[config.mk]
export PLATFORM = ihp-sg13g2
export DESIGN_NAME = hazard_controller_flat
export DESIGN_NICKNAME = d
export VERILOG_FILES = /design/src/rtl/hazard_controller_if.sv /design/src/rtl/hazard_controller.sv /design/src/flat_wrapper.sv
export SDC_FILE = /design/constraint.sdc
export NUM_CORES = 1
export LEC_CHECK = 0
export BUFFER_PORTS_ARGS = -buffer_cell sg13g2_buf_4
export CAP_MARGIN = 10
export CORE_UTILIZATION = 55
export CTS_CLUSTER_DIAMETER = 80
export DETAILED_ROUTE_END_ITERATION = 8
export PLACE_DENSITY = 0.89
export SETUP_SLACK_MARGIN = 0.1
export SKIP_LAST_GASP = 1
export SLEW_MARGIN = 40
export SYNTH_ARGS = -nofsm -noshare
export SYNTH_HDL_FRONTEND = slang
export SYNTH_SLANG_ARGS = --single-unit
[constraint.sdc]
create_clock -name clk -period 2.61 [get_ports clk]
set_input_delay 0.1305 -clock clk [delete_from_list [all_inputs] [get_ports clk]]
set_output_delay 0.1305 -clock clk [all_outputs]
set_load 0.02 [all_outputs]
[src/rtl/hazard_controller_if.sv]
// Signal bundle between the ID-stage decode/datapath and the hazard controller.
// The master drives decoded ID fields and datapath status; the slave returns enables, flushes and counters.
interface hazard_controller_if #(
    parameter int CNT_W = 16
);
    logic             id_valid;
    logic [3:0]       id_rn;
    logic [3:0]       id_rm;
    logic             id_use_rn;
    logic             id_use_rm;
    logic [3:0]       id_rd;
    logic             id_wr_rd;
    logic             id_is_load;
    logic             id_is_store;
    logic             id_sets_flags;
    logic             id_reads_flags;
    logic             ex_branch_taken;
    logic             mem_ready;

    logic             pc_en;
    logic             ifid_en;
    logic             idex_en;
    logic             exmem_en;
    logic             memwb_en;
    logic             ifid_flush;
    logic             idex_flush;
    logic             stall;
    logic             mem_wait;
    logic [CNT_W-1:0] stall_cnt;
    logic [CNT_W-1:0] flush_cnt;

    modport master (
        output id_valid, id_rn, id_rm, id_use_rn, id_use_rm, id_rd, id_wr_rd,
               id_is_load, id_is_store, id_sets_flags, id_reads_flags,
               ex_branch_taken, mem_ready,
        input  pc_en, ifid_en, idex_en, exmem_en, memwb_en,
               ifid_flush, idex_flush, stall, mem_wait, stall_cnt, flush_cnt
    );

    modport slave (
        input  id_valid, id_rn, id_rm, id_use_rn, id_use_rm, id_rd, id_wr_rd,
               id_is_load, id_is_store, id_sets_flags, id_reads_flags,
               ex_branch_taken, mem_ready,
        output pc_en, ifid_en, idex_en, exmem_en, memwb_en,
               ifid_flush, idex_flush, stall, mem_wait, stall_cnt, flush_cnt
    );
endinterface

[src/rtl/hazard_controller.sv]
// Pipeline sequencing controller for the five-stage core: load-use, flag and branch hazards,
// data-memory wait freeze, plus saturating stall/flush event counters.
module hazard_controller #(
    parameter int CNT_W = 16
) (
    input logic                clk,
    input logic                rst_n,
    hazard_controller_if.slave bus
);

    typedef enum logic {
        RUN,
        MEM_WAIT
    } state_t;

    typedef struct packed {
        logic       valid;
        logic [3:0] rd;
        logic       wr_rd;
        logic       is_load;
        logic       sets_flags;
        logic       is_mem;
    } ex_shadow_t;

    localparam logic [CNT_W-1:0] CNT_MAX = '1;

    state_t           state_q, state_d;
    ex_shadow_t       ex_q, ex_d;
    logic             mem_valid_q;
    logic             mem_is_mem_q;
    logic [CNT_W-1:0] stall_cnt_q;
    logic [CNT_W-1:0] flush_cnt_q;

    logic freeze;
    logic load_use;
    logic flag_hazard;
    logic id_stall;
    logic bubble;

    // Shadow state cannot advance while the instruction in MEM waits on data memory.
    assign freeze = mem_valid_q & mem_is_mem_q & ~bus.mem_ready;

    assign load_use = bus.id_valid & ex_q.valid & ex_q.is_load & ex_q.wr_rd &
                      ((bus.id_use_rn & (bus.id_rn == ex_q.rd)) |
                       (bus.id_use_rm & (bus.id_rm == ex_q.rd)));

    assign flag_hazard = bus.id_valid & bus.id_reads_flags & ex_q.valid & ex_q.sets_flags;

    // A taken branch squashes the stalled instruction, so it never counts as a stall.
    assign id_stall = (load_use | flag_hazard) & ~bus.ex_branch_taken;
    assign bubble   = id_stall | bus.ex_branch_taken;

    always_comb begin
        // NOTE: every output gets a default first so no path through the if-chain can infer a latch.
        bus.pc_en      = 1'b1;
        bus.ifid_en    = 1'b1;
        bus.idex_en    = 1'b1;
        bus.exmem_en   = 1'b1;
        bus.memwb_en   = 1'b1;
        bus.ifid_flush = 1'b0;
        bus.idex_flush = 1'b0;
        bus.stall      = 1'b0;

        if (rst_n) begin
            if (freeze) begin
                bus.pc_en    = 1'b0;
                bus.ifid_en  = 1'b0;
                bus.idex_en  = 1'b0;
                bus.exmem_en = 1'b0;
                bus.memwb_en = 1'b0;
            end else if (bus.ex_branch_taken) begin
                bus.ifid_flush = 1'b1;
                bus.idex_flush = 1'b1;
            end else if (id_stall) begin
                bus.pc_en      = 1'b0;
                bus.ifid_en    = 1'b0;
                bus.idex_flush = 1'b1;
                bus.stall      = 1'b1;
            end
        end
    end

    always_comb begin
        state_d = state_q;
        unique case (state_q)
            RUN:      if (freeze) state_d = MEM_WAIT;
            MEM_WAIT: if (bus.mem_ready) state_d = RUN;
            default:  state_d = RUN;
        endcase
    end

    always_comb begin
        ex_d.valid      = bus.id_valid;
        ex_d.rd         = bus.id_rd;
        ex_d.wr_rd      = bus.id_wr_rd;
        ex_d.is_load    = bus.id_is_load;
        ex_d.sets_flags = bus.id_sets_flags;
        ex_d.is_mem     = bus.id_is_load | bus.id_is_store;
        if (bubble) ex_d = '0;
    end

    // NOTE: sequential state uses non-blocking assignments so every register samples pre-edge values.
    always_ff @(posedge clk or negedge rst_n) begin
        if (!rst_n) begin
            state_q <= RUN;
        end else begin
            state_q <= state_d;
        end
    end

    always_ff @(posedge clk or negedge rst_n) begin
        if (!rst_n) begin
            ex_q         <= '0;
            mem_valid_q  <= 1'b0;
            mem_is_mem_q <= 1'b0;
        end else if (!freeze) begin
            ex_q         <= ex_d;
            mem_valid_q  <= ex_q.valid;
            mem_is_mem_q <= ex_q.is_mem;
        end
    end

    always_ff @(posedge clk or negedge rst_n) begin
        if (!rst_n) begin
            stall_cnt_q <= '0;
            flush_cnt_q <= '0;
        end else if (!freeze) begin
            if (id_stall && stall_cnt_q != CNT_MAX)
                stall_cnt_q <= stall_cnt_q + 1'b1;
            if (bus.ex_branch_taken && flush_cnt_q != CNT_MAX)
                flush_cnt_q <= flush_cnt_q + 1'b1;
        end
    end

    assign bus.mem_wait  = (state_q == MEM_WAIT);
    assign bus.stall_cnt = stall_cnt_q;
    assign bus.flush_cnt = flush_cnt_q;

endmodule
[src/flat_wrapper.sv]
// flat-port wrapper written by rule: the top's interface ports become plain ports
module hazard_controller_flat 
#(
    parameter int CNT_W = 16
)
  (clk, rst_n, bus_id_valid, bus_id_rn, bus_id_rm, bus_id_use_rn, bus_id_use_rm, bus_id_rd, bus_id_wr_rd, bus_id_is_load, bus_id_is_store, bus_id_sets_flags, bus_id_reads_flags, bus_ex_branch_taken, bus_mem_ready, bus_pc_en, bus_ifid_en, bus_idex_en, bus_exmem_en, bus_memwb_en, bus_ifid_flush, bus_idex_flush, bus_stall, bus_mem_wait, bus_stall_cnt, bus_flush_cnt);
  hazard_controller_if #(.CNT_W(CNT_W)) bus_i ();
  input logic clk;
  input logic rst_n;
  input wire logic [$bits(bus_i.id_valid)-1:0] bus_id_valid;
  input wire logic [$bits(bus_i.id_rn)-1:0] bus_id_rn;
  input wire logic [$bits(bus_i.id_rm)-1:0] bus_id_rm;
  input wire logic [$bits(bus_i.id_use_rn)-1:0] bus_id_use_rn;
  input wire logic [$bits(bus_i.id_use_rm)-1:0] bus_id_use_rm;
  input wire logic [$bits(bus_i.id_rd)-1:0] bus_id_rd;
  input wire logic [$bits(bus_i.id_wr_rd)-1:0] bus_id_wr_rd;
  input wire logic [$bits(bus_i.id_is_load)-1:0] bus_id_is_load;
  input wire logic [$bits(bus_i.id_is_store)-1:0] bus_id_is_store;
  input wire logic [$bits(bus_i.id_sets_flags)-1:0] bus_id_sets_flags;
  input wire logic [$bits(bus_i.id_reads_flags)-1:0] bus_id_reads_flags;
  input wire logic [$bits(bus_i.ex_branch_taken)-1:0] bus_ex_branch_taken;
  input wire logic [$bits(bus_i.mem_ready)-1:0] bus_mem_ready;
  output wire logic [$bits(bus_i.pc_en)-1:0] bus_pc_en;
  output wire logic [$bits(bus_i.ifid_en)-1:0] bus_ifid_en;
  output wire logic [$bits(bus_i.idex_en)-1:0] bus_idex_en;
  output wire logic [$bits(bus_i.exmem_en)-1:0] bus_exmem_en;
  output wire logic [$bits(bus_i.memwb_en)-1:0] bus_memwb_en;
  output wire logic [$bits(bus_i.ifid_flush)-1:0] bus_ifid_flush;
  output wire logic [$bits(bus_i.idex_flush)-1:0] bus_idex_flush;
  output wire logic [$bits(bus_i.stall)-1:0] bus_stall;
  output wire logic [$bits(bus_i.mem_wait)-1:0] bus_mem_wait;
  output wire logic [$bits(bus_i.stall_cnt)-1:0] bus_stall_cnt;
  output wire logic [$bits(bus_i.flush_cnt)-1:0] bus_flush_cnt;
  assign bus_i.id_valid = bus_id_valid;
  assign bus_i.id_rn = bus_id_rn;
  assign bus_i.id_rm = bus_id_rm;
  assign bus_i.id_use_rn = bus_id_use_rn;
  assign bus_i.id_use_rm = bus_id_use_rm;
  assign bus_i.id_rd = bus_id_rd;
  assign bus_i.id_wr_rd = bus_id_wr_rd;
  assign bus_i.id_is_load = bus_id_is_load;
  assign bus_i.id_is_store = bus_id_is_store;
  assign bus_i.id_sets_flags = bus_id_sets_flags;
  assign bus_i.id_reads_flags = bus_id_reads_flags;
  assign bus_i.ex_branch_taken = bus_ex_branch_taken;
  assign bus_i.mem_ready = bus_mem_ready;
  assign bus_pc_en = bus_i.pc_en;
  assign bus_ifid_en = bus_i.ifid_en;
  assign bus_idex_en = bus_i.idex_en;
  assign bus_exmem_en = bus_i.exmem_en;
  assign bus_memwb_en = bus_i.memwb_en;
  assign bus_ifid_flush = bus_i.ifid_flush;
  assign bus_idex_flush = bus_i.idex_flush;
  assign bus_stall = bus_i.stall;
  assign bus_mem_wait = bus_i.mem_wait;
  assign bus_stall_cnt = bus_i.stall_cnt;
  assign bus_flush_cnt = bus_i.flush_cnt;
  hazard_controller #(.CNT_W(CNT_W)) u_core (.clk(clk), .rst_n(rst_n), .bus(bus_i));
endmodule
# --- Word level (Yosys, flattened, before mapping) ---
# Index checks and enable logic that the tools add are counted.
word_totals:
  input_bits: 24
  elab_cells: 61
  output_inout_bits: 41
  regBits: 44
classes:
  n_addsub: 2
  bitwise_logic: 20
  n_mux: 20
  n_reduce_logical: 4
  n_eq_ne: 4
op_table:
  columns: ["operator", "n"]
  rows:
  - ["$add A16 B1 Y16 const B", 2]
  - ["$ne A16 B16 Y1 const B", 2]
  - ["$mux W1", 18]
  - ["$and A1 B1 Y1", 12]
  - ["$mux W9", 1]
  - ["$eq A4 B4 Y1", 2]
  - ["$not A1 Y1", 4]
  - ["$or A1 B1 Y1", 4]
  - ["$reduce_and A2 Y1", 2]
  - ["$logic_and A1 B1 Y1", 2]
  - ["$pmux W1 S2", 1]

# --- Logic depth before layout (Yosys ltp) ---
# Gate-level depths: netlist (run 1).
logic_depth:
  ltp_word: 10
  mapped_depth: 8
  mapped_depth_nobuf: 5

# --- Least setup slack after synthesis (run 1) ---
# No wires, ideal clock.
synth_path:
  path_kind: "reg-to-output"
  from: "register u_core.ex_q[4] in the netlist's numbering"
  to: "output port bus_pc_en"
  path_buffers: 3
  t_required_ps: 2480
  arrival_ps: 1165
  slack_ps: 1314
  stages_incl_launch_ff: 9
  path_cell_list: "dfrbpq_1 -> xor2_1 -> nor4_1 -> nand4_1 -> buf_2 -> buf_1 -> nand2_1 -> o21ai_1 -> buf_1"
synth_between:
  elab_chain_len: 10
  word_cells_on_any_way: 12
  classes_between: "eq/ne (2); mux (4); bitwise (6)"
synth_rtl:
  columns: ["item", "line_no", "source"]
  rows:
  - ["from (decl)", "hazard_controller.sv:28", "ex_shadow_t ex_q, ex_d;"]
  - ["from (signal assigned)", "hazard_controller.sv:113", "ex_q <= '0;"]
  - ["from (signal assigned)", "hazard_controller.sv:117", "ex_q <= ex_d;"]
  - ["$eq A4 B4 Y1, on equally long branches", "hazard_controller.sv:44, hazard_controller.sv:45", null]
  - ["$and A1 B1 Y1, on equally long branches", "hazard_controller.sv:44, hazard_controller.sv:45", null]
  - ["$or A1 B1 Y1 (*)", "hazard_controller.sv:44", "((bus.id_use_rn & (bus.id_rn == ex_q.rd)) |"]
  - ["$and A1 B1 Y1 (*)", "hazard_controller.sv:43", "assign load_use = bus.id_valid & ex_q.valid & ex_q.is_load & ex_q.wr_rd &"]
  - ["$or A1 B1 Y1 (*)", "hazard_controller.sv:50", "assign id_stall = (load_use | flag_hazard) & ~bus.ex_branch_taken;"]
  - ["$and A1 B1 Y1 (*)", "hazard_controller.sv:50", null]
  - ["$mux W1 (*) (4 in a row)", null, null]
  - ["to (decl)", "flat_wrapper.sv:23", "output wire logic [$bits(bus_i.pc_en)-1:0] bus_pc_en;"]
# Mark *: on every way between the ends. The rest lies on a longest branch, timed or not.

# --- Worst setup path after layout (run 1) ---
layout_path:
  from: "register u_core.ex_q[4] in the netlist's numbering"
  to: "output port bus_ifid_en"
layout_between:
  elab_chain_len: 10
  word_cells_on_any_way: 12
  classes_between: "eq/ne (2); mux (4); bitwise (6)"
layout_rtl:
  columns: ["item", "line_no", "source"]
  rows:
  - ["$eq A4 B4 Y1, on equally long branches", "hazard_controller.sv:44, hazard_controller.sv:45", null]
  - ["$and A1 B1 Y1, on equally long branches", "hazard_controller.sv:44, hazard_controller.sv:45", null]
  - ["$or A1 B1 Y1 (*)", "hazard_controller.sv:44", null]
  - ["$and A1 B1 Y1 (*)", "hazard_controller.sv:43", null]
  - ["$or A1 B1 Y1 (*)", "hazard_controller.sv:50", null]
  - ["$and A1 B1 Y1 (*)", "hazard_controller.sv:50", null]
  - ["$mux W1 (*)", "hazard_controller.sv:74", "end else if (id_stall) begin"]
  - ["$mux W1 (*)", "hazard_controller.sv:71", "end else if (bus.ex_branch_taken) begin"]
  - ["$mux W1 (*)", "hazard_controller.sv:65", "if (freeze) begin"]
  - ["$mux W1 (*)", "hazard_controller.sv:64", "if (rst_n) begin"]
  - ["to (decl)", "flat_wrapper.sv:24", "output wire logic [$bits(bus_i.ifid_en)-1:0] bus_ifid_en;"]
# Marks and branches as above.

==> qor.json, run 1 <==
{
  "outcome": {
    "status": "completed"
  },
  "power": {
    "power_leakage_nw": 196,
    "powerDensity_nw_per_um2": 278,
    "irDropWorstVdd_v": 0.00279
  },
  "sta": {
    "fanout_violations": 0,
    "worst_slew_margin_rel_pct": 86.2,
    "final_cycle_utilization_of_the_critical_path_pct": 64.6,
    "rsz_0062_raised_after_global_routing": "false",
    "max_freq_ghz": 0.593,
    "fin_ws_ns": 0.924,
    "finalMaxSlewViolations": 0,
    "skew_ns": 0.00918,
    "finalSetupViolCount": 0,
    "tns_ns": 0,
    "min_period_ns": 1.69,
    "finalHoldViolCount": 0,
    "tightestPinTransition_ns": 0.347
  },
  "route": {
    "antenna_left": 0,
    "vias": 2570,
    "detail_route.vias_per_cell": 6.66,
    "metal3_wirelength_um": 3870,
    "wl_metal4_um": 594,
    "drt_wl_total_um": 9720,
    "drcViolationCount": 0,
    "drt-pass1-iter-count": 5,
    "initialDrtViolationCount": 186,
    "top_layer_used": "Metal5",
    "metal2_length_um": 5230,
    "avgRoutedWirePerCell_um": 25.2
  },
  "logic_synthesis": {
    "post-synth-top-area-cell": "sg13g2_dfrbpq_1",
    "synthCells": 307,
    "synth-seq-cells": 44,
    "synthDominantCellAreaShare_pct": 45.5,
    "synth_cell_type_count": 28,
    "syn_area_per_cell_um2": 15.4,
    "synth_area_leaders": "sg13g2_dfrbpq_1 (45%), sg13g2_nand4_1 (7.1%), sg13g2_o21ai_1 (5.6%)",
    "ys.flop_type": "sg13g2_dfrbpq_1",
    "synth_nets": 331,
    "yosys_warnings": 1,
    "synth-seq-area-share_pct": 45.5,
    "post_synth_instance_area_um2": 4740
  },
  "setup_path": {
    "path_delay_family": "simple AND/OR/NAND/NOR gates",
    "critical_path.endpoint_type": "output port",
    "worst_path_bufs_invs": 2,
    "setup.reg_to_reg.worst_slack_ns": 1.09,
    "timing.critical_path.from_type": "flop",
    "timing_worst_setup_path_type": "reg2out",
    "crit_path_max_fanout": 6,
    "worst_path_slowest_cell": "sg13g2_nand4_1",
    "cp_cell_sequence": "xor2_1 -> nor4_1 -> nand4_1 -> buf_1 -> nand2_1 -> o21ai_1 -> buf_4",
    "crit_required_ns": 2.48,
    "timing.critical_path.slowest_cell_delay_ns": 0.35,
    "critPathArrivalTime_ns": 1.56
  },
  "placement": {
    "preCtsSetupSlack_ns": 1.09,
    "place.detailed.hpwl_um": 7770,
    "finalWeightedCongestion": 0.512,
    "port_buffers": 64
  },
  "cells_and_area": {
    "diodes": 0,
    "fillerInstances": 406,
    "finalNetCount": 408,
    "areaGrowthSynthToFinish_pct": 22.9,
    "post_route_cells_drive_above_1_share_pct": 20.2
  },
  "grt": {
    "antenna_found_initial": 0,
    "grt_util_all_layers_pct": 8.54,
    "number_of_global_route_vias_before_repair": 2479,
    "first_pass_grt_wire_length_um": 15700,
    "grt_max_degree": 9,
    "global_route.overflow_total": 0
  },
  "clock_network": {
    "insertion_delay_to_the_later_sink_of_the_worst_skew_pair_ns": 0.23,
    "cts_made_buffers": 9,
    "postCtsSetupRepairBufs": 0,
    "clkSlewWorstSetupHoldPaths_ns": 0.04,
    "cts_max_path_bufs": 2,
    "cts_root_buffer": "sg13g2_buf_4",
    "cts_hold_bufs": 0,
    "tritoncts_num_sinks": 44,
    "cts-htree-levels": 3,
    "cts_resized": 0,
    "tritoncts": "done"
  },
  "floorplan": {
    "design.die.area_um2": 16300,
    "well_tap_cell_count": 0,
    "floorplan.initialDensity_pct": 56.7,
    "die_w_um": 128,
    "ios": 65,
    "fp.dieH_um": 128,
    "fp-row-count": 24,
    "core-area_um2": 8360
  },
  "worst_hold_path": {
    "min-delay-path-class": "in2reg"
  },
  "run": {
    "maxCapViolations": 0
  }
}
[kinds of logic after synthesis]
family | Yosys count | synth area share [%]
buffers and inverters | 35 | 5.13
DFF | 44 | 45.5
muxes | 4 | 1.53
AOI/OAI and AO/OA | 48 | 10.1
and+or+nand+nor | 156 | 31.6
xor gates and xnor gates | 20 | 6.13
[cells in the final DEF (no fill, tap or decap)]
master and n:
sg13g2_a21oi_2 1, sg13g2_nor3_2 2, sg13g2_buf_4 73, sg13g2_nand4_1 31, sg13g2_inv_1 18, sg13g2_nand3b_1 3, sg13g2_a21o_1 3, sg13g2_or2_1 1
sg13g2_xnor2_1 9, sg13g2_a21oi_1 10, sg13g2_and4_1 6, sg13g2_nand2b_1 6, sg13g2_a221oi_1 5, sg13g2_buf_2 1, sg13g2_mux2_1 4, sg13g2_and2_1 13
sg13g2_nor3_1 8, sg13g2_o21ai_1 29, sg13g2_dfrbpq_1 44, sg13g2_and3_1 4, sg13g2_nor4_1 8, sg13g2_xor2_1 11, sg13g2_nand2_2 1, sg13g2_or4_1 4
sg13g2_nor2b_1 6, sg13g2_buf_1 22, sg13g2_nand3_1 16, sg13g2_nor2_1 12, sg13g2_nand2_1 35
[registers in the layout, summed over array words and instances (netlist names)]
| register | flops |
|---|---|
| u_core.bus.flush_cnt | 16 |
| u_core.bus.mem_wait | 1 |
| u_core.bus.stall_cnt | 16 |
| u_core.ex_q | 9 |
| u_core.mem_is_mem_q | 1 |
| u_core.mem_valid_q | 1 |
[area by class of cell]
| class | instances | area, um2 | share of cell area [%] |
|---|---|---|---|
| Clock buffer | 9 | 131 | 2.24 |
| Inverter | 14 | 76.2 | 1.31 |
| Multi-Input combinational cell | 228 | 2340 | 40.2 |
| Sequential cell | 44 | 2160 | 37.0 |
| Timing Repair Buffer | 87 | 1100 | 18.9 |
| Clock inverter | 4 | 21.8 | 0.374 |
[worst paths after layout]
kind,depth (start not counted),to,startpoint
setup / recovery,7,bus_ifid_en,u_core.ex_q[4]$_DFFE_PN0N_
hold / removal,2,u_core.bus.mem_wait$_DFF_PN0_,bus_mem_ready
setup reg to reg,7,u_core.bus.stall_cnt[5]$_DFFE_PN0P_,u_core.ex_q[4]$_DFFE_PN0N_
hold reg to reg,1,u_core.mem_is_mem_q$_DFFE_PN0N_,u_core.ex_q[0]$_DFFE_PN0N_
max in group asynchronous,4,u_core.ex_q[2]$_DFFE_PN0N_,rst_n
min in group asynchronous,1,u_core.bus.stall_cnt[8]$_DFFE_PN0P_,rst_n
[power by group]
part           total [W]  switching, W  internal, W
sequential       0.00104     0.0000563     0.000985
combinational   0.000296      0.000145     0.000151
clock           0.000280      0.000148     0.000131
[cell usage after synthesis, drive strengths merged (4+ instances only)]
master,instances
a21oi,11
inv,14
xnor2,9
or4,4
and3,4
nand3,16
nand2,36
o21ai,29
dfrbpq,44
and2,13
buf,21
nor3,10
nor4,8
nand2b,6
a221oi,5
xor2,11
nor2,12
and4,6
nand4,31
nor2b,6
mux2,4
[per-stage QoR]
step,utilization (%),cells,hold WS [ns],power (W),area [um2]
finish,69.6,386,0.0420,0.00162,5820
floorplan,-,307,0.186,0.00120,4740
CTS,69.6,386,0.0331,0.00163,5820
global route,69.6,386,0.0202,0.00168,5820
global placement,67.8,373,0.272,0.00134,5670
detailed placement,67.8,373,0.272,0.00135,5670
[layer usage]
layer	global-route usage (%)	vias to the layer above
Metal1	-	1288
Metal2	24.0	1144
Metal3	11.7	131
Metal5	0	-
Metal4	0	7
No activity file was read; power rests on OpenSTA's default activity.
==> run 2: changes to the inputs <==
CORE_UTILIZATION = 50   (was 55)
PLACE_DENSITY = 0.85   (was 0.89)
clock period = 1.4 ns   (was 2.61 ns; I/O delays follow)
==> qor.json, run 2 (same netlist as run 1, synthesis figures left out) <==
{
  "outcome": {
    "status": "completed"
  },
  "floorplan": {
    "fp-row-count": {"value": 25, "change": "+4.2%"},
    "die_w": {"value": 132, "unit": "um", "change": "+3.5%"},
    "fp.dieH": {"value": 132, "unit": "um", "change": "+3.5%"},
    "ios": {"value": 65, "change": "unchanged"},
    "core-area": {"value": 9160, "unit": "um2", "change": "+9.6%"},
    "floorplan.initialDensity": {"value": 51.7, "unit": "%", "change": "-5.0 points"},
    "design.die.area": {"value": 17500, "unit": "um2", "change": "+7.2%"},
    "well_tap_cell_count": {"value": 0, "change": "unchanged"}
  },
  "grt": {
    "globalRoutemetal3Util": {"value": 11.8, "unit": "%", "change": "+0.079 points"},
    "grt-busiest-layer": "Metal2",
    "gr-usage-metal2": {"value": 21.9, "unit": "%", "change": "-2.1 points"},
    "grt_max_degree": {"value": 9, "change": "unchanged"},
    "first_pass_grt_wire_length": {"value": 16100, "unit": "um", "change": "+2.4%"},
    "number_of_global_route_vias_before_repair": {"value": 2583, "change": "+4.2%"},
    "antenna_found_initial": {"value": 0, "change": "unchanged"},
    "globalRoutemetal4Util": {"value": 0, "unit": "%", "change": "unchanged"},
    "global_route.overflow_total": {"value": 0, "change": "unchanged"},
    "grt_util_all_layers": {"value": 8.10, "unit": "%", "change": "-0.44 points"}
  },
  "sta": {
    "worst_slew_margin_rel": {"value": 89.0, "unit": "%", "change": "+2.8 points"},
    "finalSetupViolCount": {"value": 0, "change": "unchanged"},
    "max_freq_ghz": 0.747,
    "rsz_0062_raised_after_global_routing": "true",
    "finalHoldViolCount": {"value": 0, "change": "unchanged"},
    "tightestPinTransition": {"value": 0.276, "unit": "ns", "change": "-0.0704 ns"},
    "min_period_ns": 1.34,
    "fin_hold_ws": {"value": 0.0261, "unit": "ns", "change": "-0.0159 ns"},
    "fanout_violations": {"value": 0, "change": "unchanged"},
    "fin_ws": {"value": 0.0618, "unit": "ns", "change": "-0.862 ns"},
    "finalMaxSlewViolations": {"value": 0, "change": "unchanged"},
    "skew": {"value": 0.00916, "unit": "ns", "change": "-0.0000181 ns"},
    "final_cycle_utilization_of_the_critical_path_pct": 95.6
  },
  "clock_network": {
    "tritoncts_num_sinks": {"value": 44, "change": "unchanged"},
    "cts-htree-levels": {"value": 3, "change": "unchanged"},
    "insertion_delay_to_the_later_sink_of_the_worst_skew_pair": {"value": 0.23, "unit": "ns", "change": "about the same"},
    "cts_root_buffer": "sg13g2_buf_4",
    "clkSlewWorstSetupHoldPaths": {"value": 0.04, "unit": "ns", "change": "about the same"},
    "tritoncts": "done",
    "cts_made_buffers": {"value": 9, "change": "unchanged"},
    "cts_max_path_bufs": {"value": 2, "change": "unchanged"}
  },
  "route": {
    "antenna_left": {"value": 0, "change": "unchanged"},
    "drt-pass1-iter-count": {"value": 4, "change": "-1"},
    "drcViolationCount": {"value": 0, "change": "unchanged"},
    "initialDrtViolationCount": {"value": 213, "change": "+15%"},
    "detail_route.vias_per_cell": {"value": 6.24, "change": "-6.3%"},
    "vias": {"value": 2619, "change": "+1.9%"},
    "avgRoutedWirePerCell": {"value": 24.8, "unit": "um", "change": "-1.7%"},
    "drt_wl_total": {"value": 10400, "unit": "um", "change": "+7.0%"}
  },
  "cells_and_area": {
    "finalNonFillerCells": {"value": 420, "change": "+8.8%"},
    "final_core_utilization": {"value": 68.8, "unit": "%", "change": "-0.81 points"},
    "finalNetCount": {"value": 442, "change": "+8.3%"},
    "post_route_cells_drive_above_1_share": {"value": 27.6, "unit": "%", "change": "+7.4 points"},
    "area.sequential": {"value": 2160, "unit": "um2", "change": "+0.25%"},
    "areaGrowthSynthToFinish_pct": 33.1,
    "multiInputGateArea": {"value": 2410, "unit": "um2", "change": "+3.3%"},
    "diodes": {"value": 0, "change": "unchanged"},
    "most_frequent_standard_cell_in_the_layout_excluding_fill_and_tap_cells": "sg13g2_buf_4",
    "fillerInstances": {"value": 445, "change": "+9.6%"},
    "layout.cells.most_common_list": "sg13g2_buf_4 (72), sg13g2_dfrbpq_1 (41), sg13g2_nand2_1 (33)"
  },
  "worst_hold_path": {
    "worst_hold_path.num_cells": {"value": 3, "change": "+1"},
    "timing.hold.worst.start": "bus_id_is_load",
    "whs_endpoint": "u_core.ex_q[2]$_DFFE_PN0N_",
    "min-delay-path-class": "in2reg"
  },
  "setup_path": {
    "timing_worst_setup_path_type": "reg2out",
    "regToRegStartpoint": "u_core.ex_q[5]$_DFFE_PN0N_",
    "crit_required": {"value": 1.33, "unit": "ns", "change": "-1.15 ns"},
    "crit_path_max_fanout": {"value": 5, "change": "-1"},
    "depth_of_the_most_critical_reg_to_reg_path": {"value": 7, "change": "unchanged"},
    "critical_path.endpoint_type": "output port",
    "timing.critical_path.slowest_cell_delay": {"value": 0.21, "unit": "ns", "change": "-0.14 ns"},
    "timing.critical_path.from_type": "flop",
    "critPathArrivalTime": {"value": 1.27, "unit": "ns", "change": "-0.29 ns"},
    "cp_cell_sequence": "inv_2 -> a221oi_1 -> nand4_1 -> buf_2 -> nand3b_1 -> nor2b_2 -> buf_8",
    "worst_path_slowest_cell": "sg13g2_dfrbpq_2",
    "regToRegEndpoint": "u_core.bus.stall_cnt[8]$_DFFE_PN0P_",
    "setup.reg_to_reg.worst_slack": {"value": 0.11, "unit": "ns", "change": "-0.98 ns"}
  },
  "placement": {
    "place.detailed.hpwl": {"value": 7830, "unit": "um", "change": "+0.73%"},
    "placed_cells": {"value": 386, "change": "+3.5%"},
    "preCtsSetupSlack": {"value": 0.0327, "unit": "ns", "change": "-1.06 ns"},
    "finalWeightedCongestion": {"value": 0.516, "change": "+0.74%"},
    "port_buffers": {"value": 64, "change": "unchanged"}
  },
  "power": {
    "post-layout-total-power": {"value": 0.00307, "unit": "W", "change": "+90%"},
    "power_leakage": {"value": 224, "unit": "nW", "change": "+14%"},
    "irDropWorstVdd": {"value": 0.00789, "unit": "V", "change": "+180%"},
    "powerDensity": {"value": 487, "unit": "nW/um2", "change": "+75%"}
  },
  "run": {
    "maxCapViolations": {"value": 0, "change": "unchanged"}
  }
}
## run 2: cell types whose count changed in the layout (fill, tap and decap cells not counted), sizes merged
cell	delta
buf	+28
dlygate4sd3	+6
## run 2: worst max path at each step
stage                                    start                                   end  slack [ns]  cells past startpoint
finish              u_core.ex_q[5]$_DFFE_PN0N_                        bus_idex_flush        0.06                      7
global placement    u_core.ex_q[4]$_DFFE_PN0N_  u_core.bus.stall_cnt[11]$_DFFE_PN0P_        0.14                      8
detailed placement  u_core.ex_q[8]$_DFFE_PN0N_  u_core.bus.stall_cnt[11]$_DFFE_PN0P_        0.03                      8
floorplan           u_core.ex_q[4]$_DFFE_PN0N_                             bus_pc_en        0.16                      8
global route        u_core.ex_q[5]$_DFFE_PN0N_                        bus_idex_flush       -0.04                      7
CTS                 u_core.ex_q[5]$_DFFE_PN0N_                        bus_idex_flush        0.08                      7
## run 2: critical path: cells and delay by family, from the launching register on
family	cells	cell delay, ns
flops	1	0.21
buf+inv	3	0.25
simple gates	3	0.39
compound gates	1	0.19
## run 2: cell type report
class | instances | area share [%]
multi-input combinational | 228 | 38.3
sequential | 44 | 34.3
timing repair buffer | 121 | 23.8
clock buffer | 9 | 2.07
inverter | 14 | 1.24
clock inverter | 4 | 0.345
## run 2: per-layer routing
metal | vias to the layer above | routed length [um]
Metal3 | 87 | 4270
Metal4 | 4 | 489
Metal1 | 1360 | -
Metal2 | 1168 | 5600
Metal5 | - | 37
## run 2: what timing repair did
action | in CTS | in global routing
setup buffers | 9 | 6
gates resized for setup | 6 | 33
endpoints found under the hold margin | 2 | 4
hold buffers | 2 | 4
setup endpoints to repair | 19 | 33
pin swaps | 9 | 12
## run 2: stage by stage
step / setup TNS, ns / area [um2]
detailed placement: 0 / 5770
global placement: 0 / 5770
CTS: 0 / 6060
finish: 0 / 6310
floorplan: 0 / 4740
global route: -0.0439 / 6310
## run 2: where the power goes
part	switching (W)	internal, W
combinational	0.000302	0.000311
clock	0.000277	0.000245
sequential	0.0000962	0.00184
==> run 3: changes to the inputs <==
CORE_UTILIZATION = 40   (was 50)
PLACE_DENSITY = 0.72   (was 0.85)
RECOVER_POWER = 25   (was unset)
==> qor.json, run 3 (same netlist as run 1, synthesis figures left out) <==
{
  "grt": {
    "grt-busiest-layer": "Metal2",
    "grt_max_degree": {"value": 9, "change": "unchanged"},
    "globalRoutemetal3Util": {"value": 11.1, "unit": "%", "change": "-0.69 points"},
    "gr-usage-metal2": {"value": 19.5, "unit": "%", "change": "-2.5 points"},
    "number_of_global_route_vias_before_repair": {"value": 2687, "change": "+4.0%"},
    "globalRoutemetal4Util": {"value": 0, "unit": "%", "change": "unchanged"},
    "grt_util_all_layers": {"value": 7.39, "unit": "%", "change": "-0.71 points"},
    "first_pass_grt_wire_length": {"value": 17100, "unit": "um", "change": "+6.3%"},
    "global_route.overflow_total": {"value": 0, "change": "unchanged"},
    "antenna_found_initial": {"value": 0, "change": "unchanged"}
  },
  "power": {
    "irDropWorstVdd": {"value": 0.00589, "unit": "V", "change": "-25%"},
    "powerDensity": {"value": 491, "unit": "nW/um2", "change": "+0.94%"},
    "power_leakage": {"value": 365, "unit": "nW", "change": "+63%"}
  },
  "sta": {
    "fanout_violations": {"value": 0, "change": "unchanged"},
    "fin_hold_ws": {"value": 0.0508, "unit": "ns", "change": "+0.0247 ns"},
    "skew": {"value": 0.00365, "unit": "ns", "change": "-0.00551 ns"},
    "min_period": {"value": 1.29, "unit": "ns", "change": "-0.0453 ns"},
    "finalSetupViolCount": {"value": 0, "change": "unchanged"},
    "final_cycle_utilization_of_the_critical_path": {"value": 92.4, "unit": "%", "change": "-3.2 points"},
    "worst_slew_margin_rel": {"value": 87.9, "unit": "%", "change": "-1.1 points"},
    "finalHoldViolCount": {"value": 0, "change": "unchanged"},
    "tns": {"value": 0, "unit": "ns", "change": "unchanged"},
    "finalMaxSlewViolations": {"value": 0, "change": "unchanged"},
    "max_freq": {"value": 0.773, "unit": "GHz", "change": "+3.5%"},
    "rsz_0062_raised_after_global_routing": "true",
    "tightestPinTransition": {"value": 0.305, "unit": "ns", "change": "+0.0281 ns"}
  },
  "worst_hold_path": {
    "min-delay-path-class": "in2async"
  },
  "cells_and_area": {
    "post_route_cells_drive_above_1_share": {"value": 25.6, "unit": "%", "change": "-2.0 points"},
    "most_frequent_standard_cell_in_the_layout_excluding_fill_and_tap_cells": "sg13g2_buf_4",
    "areaGrowthSynthToFinish_pct": 33.3,
    "final_area": {"value": 6320, "unit": "um2", "change": "+0.17%"},
    "final_core_utilization": {"value": 55.0, "unit": "%", "change": "-14 points"},
    "diodes": {"value": 0, "change": "unchanged"},
    "finalNetCount": {"value": 451, "change": "+2.0%"},
    "finalNonFillerCells": {"value": 429, "change": "+2.1%"},
    "layout.cells.most_common_list": "sg13g2_buf_4 (74), sg13g2_buf_1 (44), sg13g2_dfrbpq_1 (36)"
  },
  "route": {
    "drt-pass1-iter-count": {"value": 4, "change": "unchanged"},
    "vias": {"value": 2657, "change": "+1.5%"},
    "antenna_left": {"value": 0, "change": "unchanged"},
    "initialDrtViolationCount": {"value": 200, "change": "-6.1%"},
    "avgRoutedWirePerCell": {"value": 25.2, "unit": "um", "change": "+1.8%"},
    "drt_wl_total": {"value": 10800, "unit": "um", "change": "+4.0%"},
    "drcViolationCount": {"value": 0, "change": "unchanged"},
    "detail_route.vias_per_cell": {"value": 6.19, "change": "-0.68%"}
  },
  "floorplan": {
    "fp-row-count": {"value": 28, "change": "+12%"},
    "floorplan.initialDensity": {"value": 41.3, "unit": "%", "change": "-10 points"},
    "well_tap_cell_count": {"value": 0, "change": "unchanged"},
    "die_w": {"value": 144, "unit": "um", "change": "+8.7%"},
    "fp.dieH": {"value": 144, "unit": "um", "change": "+8.7%"},
    "core-area": {"value": 11500, "unit": "um2", "change": "+25%"},
    "design.die.area": {"value": 20700, "unit": "um2", "change": "+18%"},
    "ios": {"value": 65, "change": "unchanged"}
  },
  "clock_network": {
    "tritoncts": "done",
    "cts-htree-levels": {"value": 3, "change": "unchanged"},
    "tritoncts_num_sinks": {"value": 44, "change": "unchanged"},
    "cts_max_path_bufs": {"value": 2, "change": "unchanged"},
    "cts_made_buffers": {"value": 9, "change": "unchanged"},
    "insertion_delay_to_the_later_sink_of_the_worst_skew_pair": {"value": 0.23, "unit": "ns", "change": "about the same"},
    "cts_root_buffer": "sg13g2_buf_4",
    "clkSlewWorstSetupHoldPaths": {"value": 0.04, "unit": "ns", "change": "about the same"}
  },
  "placement": {
    "placed_cell_area": {"value": 5780, "unit": "um2", "change": "+0.19%"},
    "place.detailed.hpwl": {"value": 8070, "unit": "um", "change": "+3.1%"},
    "finalWeightedCongestion": {"value": 0.528, "change": "+2.4%"},
    "placed_cells": {"value": 388, "change": "+0.52%"},
    "port_buffers": {"value": 64, "change": "unchanged"}
  },
  "setup_path": {
    "timing_worst_setup_path_type": "reg2out",
    "timing.critical_path.from_type": "flop",
    "crit_path_max_fanout": {"value": 4, "change": "-1"},
    "critical_path.endpoint_type": "output port",
    "critPathArrivalTime": {"value": 1.22, "unit": "ns", "change": "-0.05 ns"},
    "crit_required": {"value": 1.33, "unit": "ns", "change": "about the same"}
  },
  "outcome": {
    "status": "completed"
  },
  "run": {
    "maxCapViolations": {"value": 0, "change": "unchanged"}
  }
}
==> run 3: cell types whose count changed in the layout (fill, tap and decap cells not counted), moves of 2 or more <==
| cell | previous run | this run |
|---|---|---|
| sg13g2_buf_2 | 15 | 12 |
| sg13g2_dlygate4sd3_1 | 6 | 9 |
| sg13g2_buf_8 | 5 | 0 |
| sg13g2_buf_1 | 32 | 44 |
| sg13g2_buf_4 | 72 | 74 |
| sg13g2_dfrbpq_1 | 41 | 36 |
| sg13g2_dfrbpq_2 | 3 | 8 |
==> run 3: final cells by class <==
type	count	area, um2
sequential	44	2170
clock buffer	9	131
clock inverter	4	21.8
timing repair buffer	130	1520
multi-input combinational	228	2400
inverter	14	76.2
fill	640	5170
==> run 3: timing repair <==
| item | 4_1_cts | 5_1_grt |
|---|---|---|
| hold endpoints to repair | 5 | 4 |
| hold buffers | 5 | 4 |
| setup endpoints to repair | 4 | 34 |
| gates resized for setup | 10 | 21 |
| pin swaps | 10 | 12 |
| setup buffers | 9 | 10 |
==> run 3: per-layer routing <==
layer   up-vias  wire length [um]
Metal3      101              4500
Metal4        0               567
Metal5        -                 0
Metal1     1369                 -
Metal2     1187              5740
==> run 3: worst paths after layout <==
| kind | endpoint | cells past startpoint | from | slack (ns) |
|---|---|---|---|---|
| max in group asynchronous | u_core.bus.flush_cnt[9]$_DFFE_PN0P_ | 3 | rst_n | 0.80 |
| hold / removal | u_core.bus.flush_cnt[6]$_DFFE_PN0P_ | 1 | rst_n | 0.05 |
| hold reg to reg | u_core.mem_is_mem_q$_DFFE_PN0N_ | 1 | u_core.ex_q[0]$_DFFE_PN0N_ | 0.28 |
| setup reg to reg | u_core.bus.stall_cnt[0]$_DFFE_PN0P_ | 7 | u_core.ex_q[5]$_DFFE_PN0N_ | 0.11 |
| min in group clk | u_core.ex_q[0]$_DFFE_PN0N_ | 3 | bus_id_is_store | 0.07 |
| setup / recovery | bus_ifid_en | 7 | u_core.ex_q[7]$_DFFE_PN0N_ | 0.11 |
==> run 3: metrics by stage <==
stage	worst slack, ns	power [W]
finish	0.107	0.00310
global route	-0.0340	0.00323
CTS	0.100	0.00309
detailed placement	0.118	0.00253
global placement	0.122	0.00252
floorplan	0.165	0.00224
==> run 3: where the power goes <==
part	switching, W	internal [W]	total, W
Combinational	0.000306	0.000321	0.000627
Sequential	0.0000995	0.00185	0.00195
Clock	0.000284	0.000245	0.000529
Total	0.000690	0.00241	0.00310
==> run 3: critical path: stages, from the launching register on <==
cell and delay [ns]:
sg13g2_dfrbpq_2 0.20, sg13g2_xor2_1 0.16, sg13g2_nor3_2 0.09, sg13g2_a21oi_2 0.08, sg13g2_buf_2 0.10, sg13g2_nand2_2 0.05, sg13g2_o21ai_1 0.16, sg13g2_buf_4 0.15
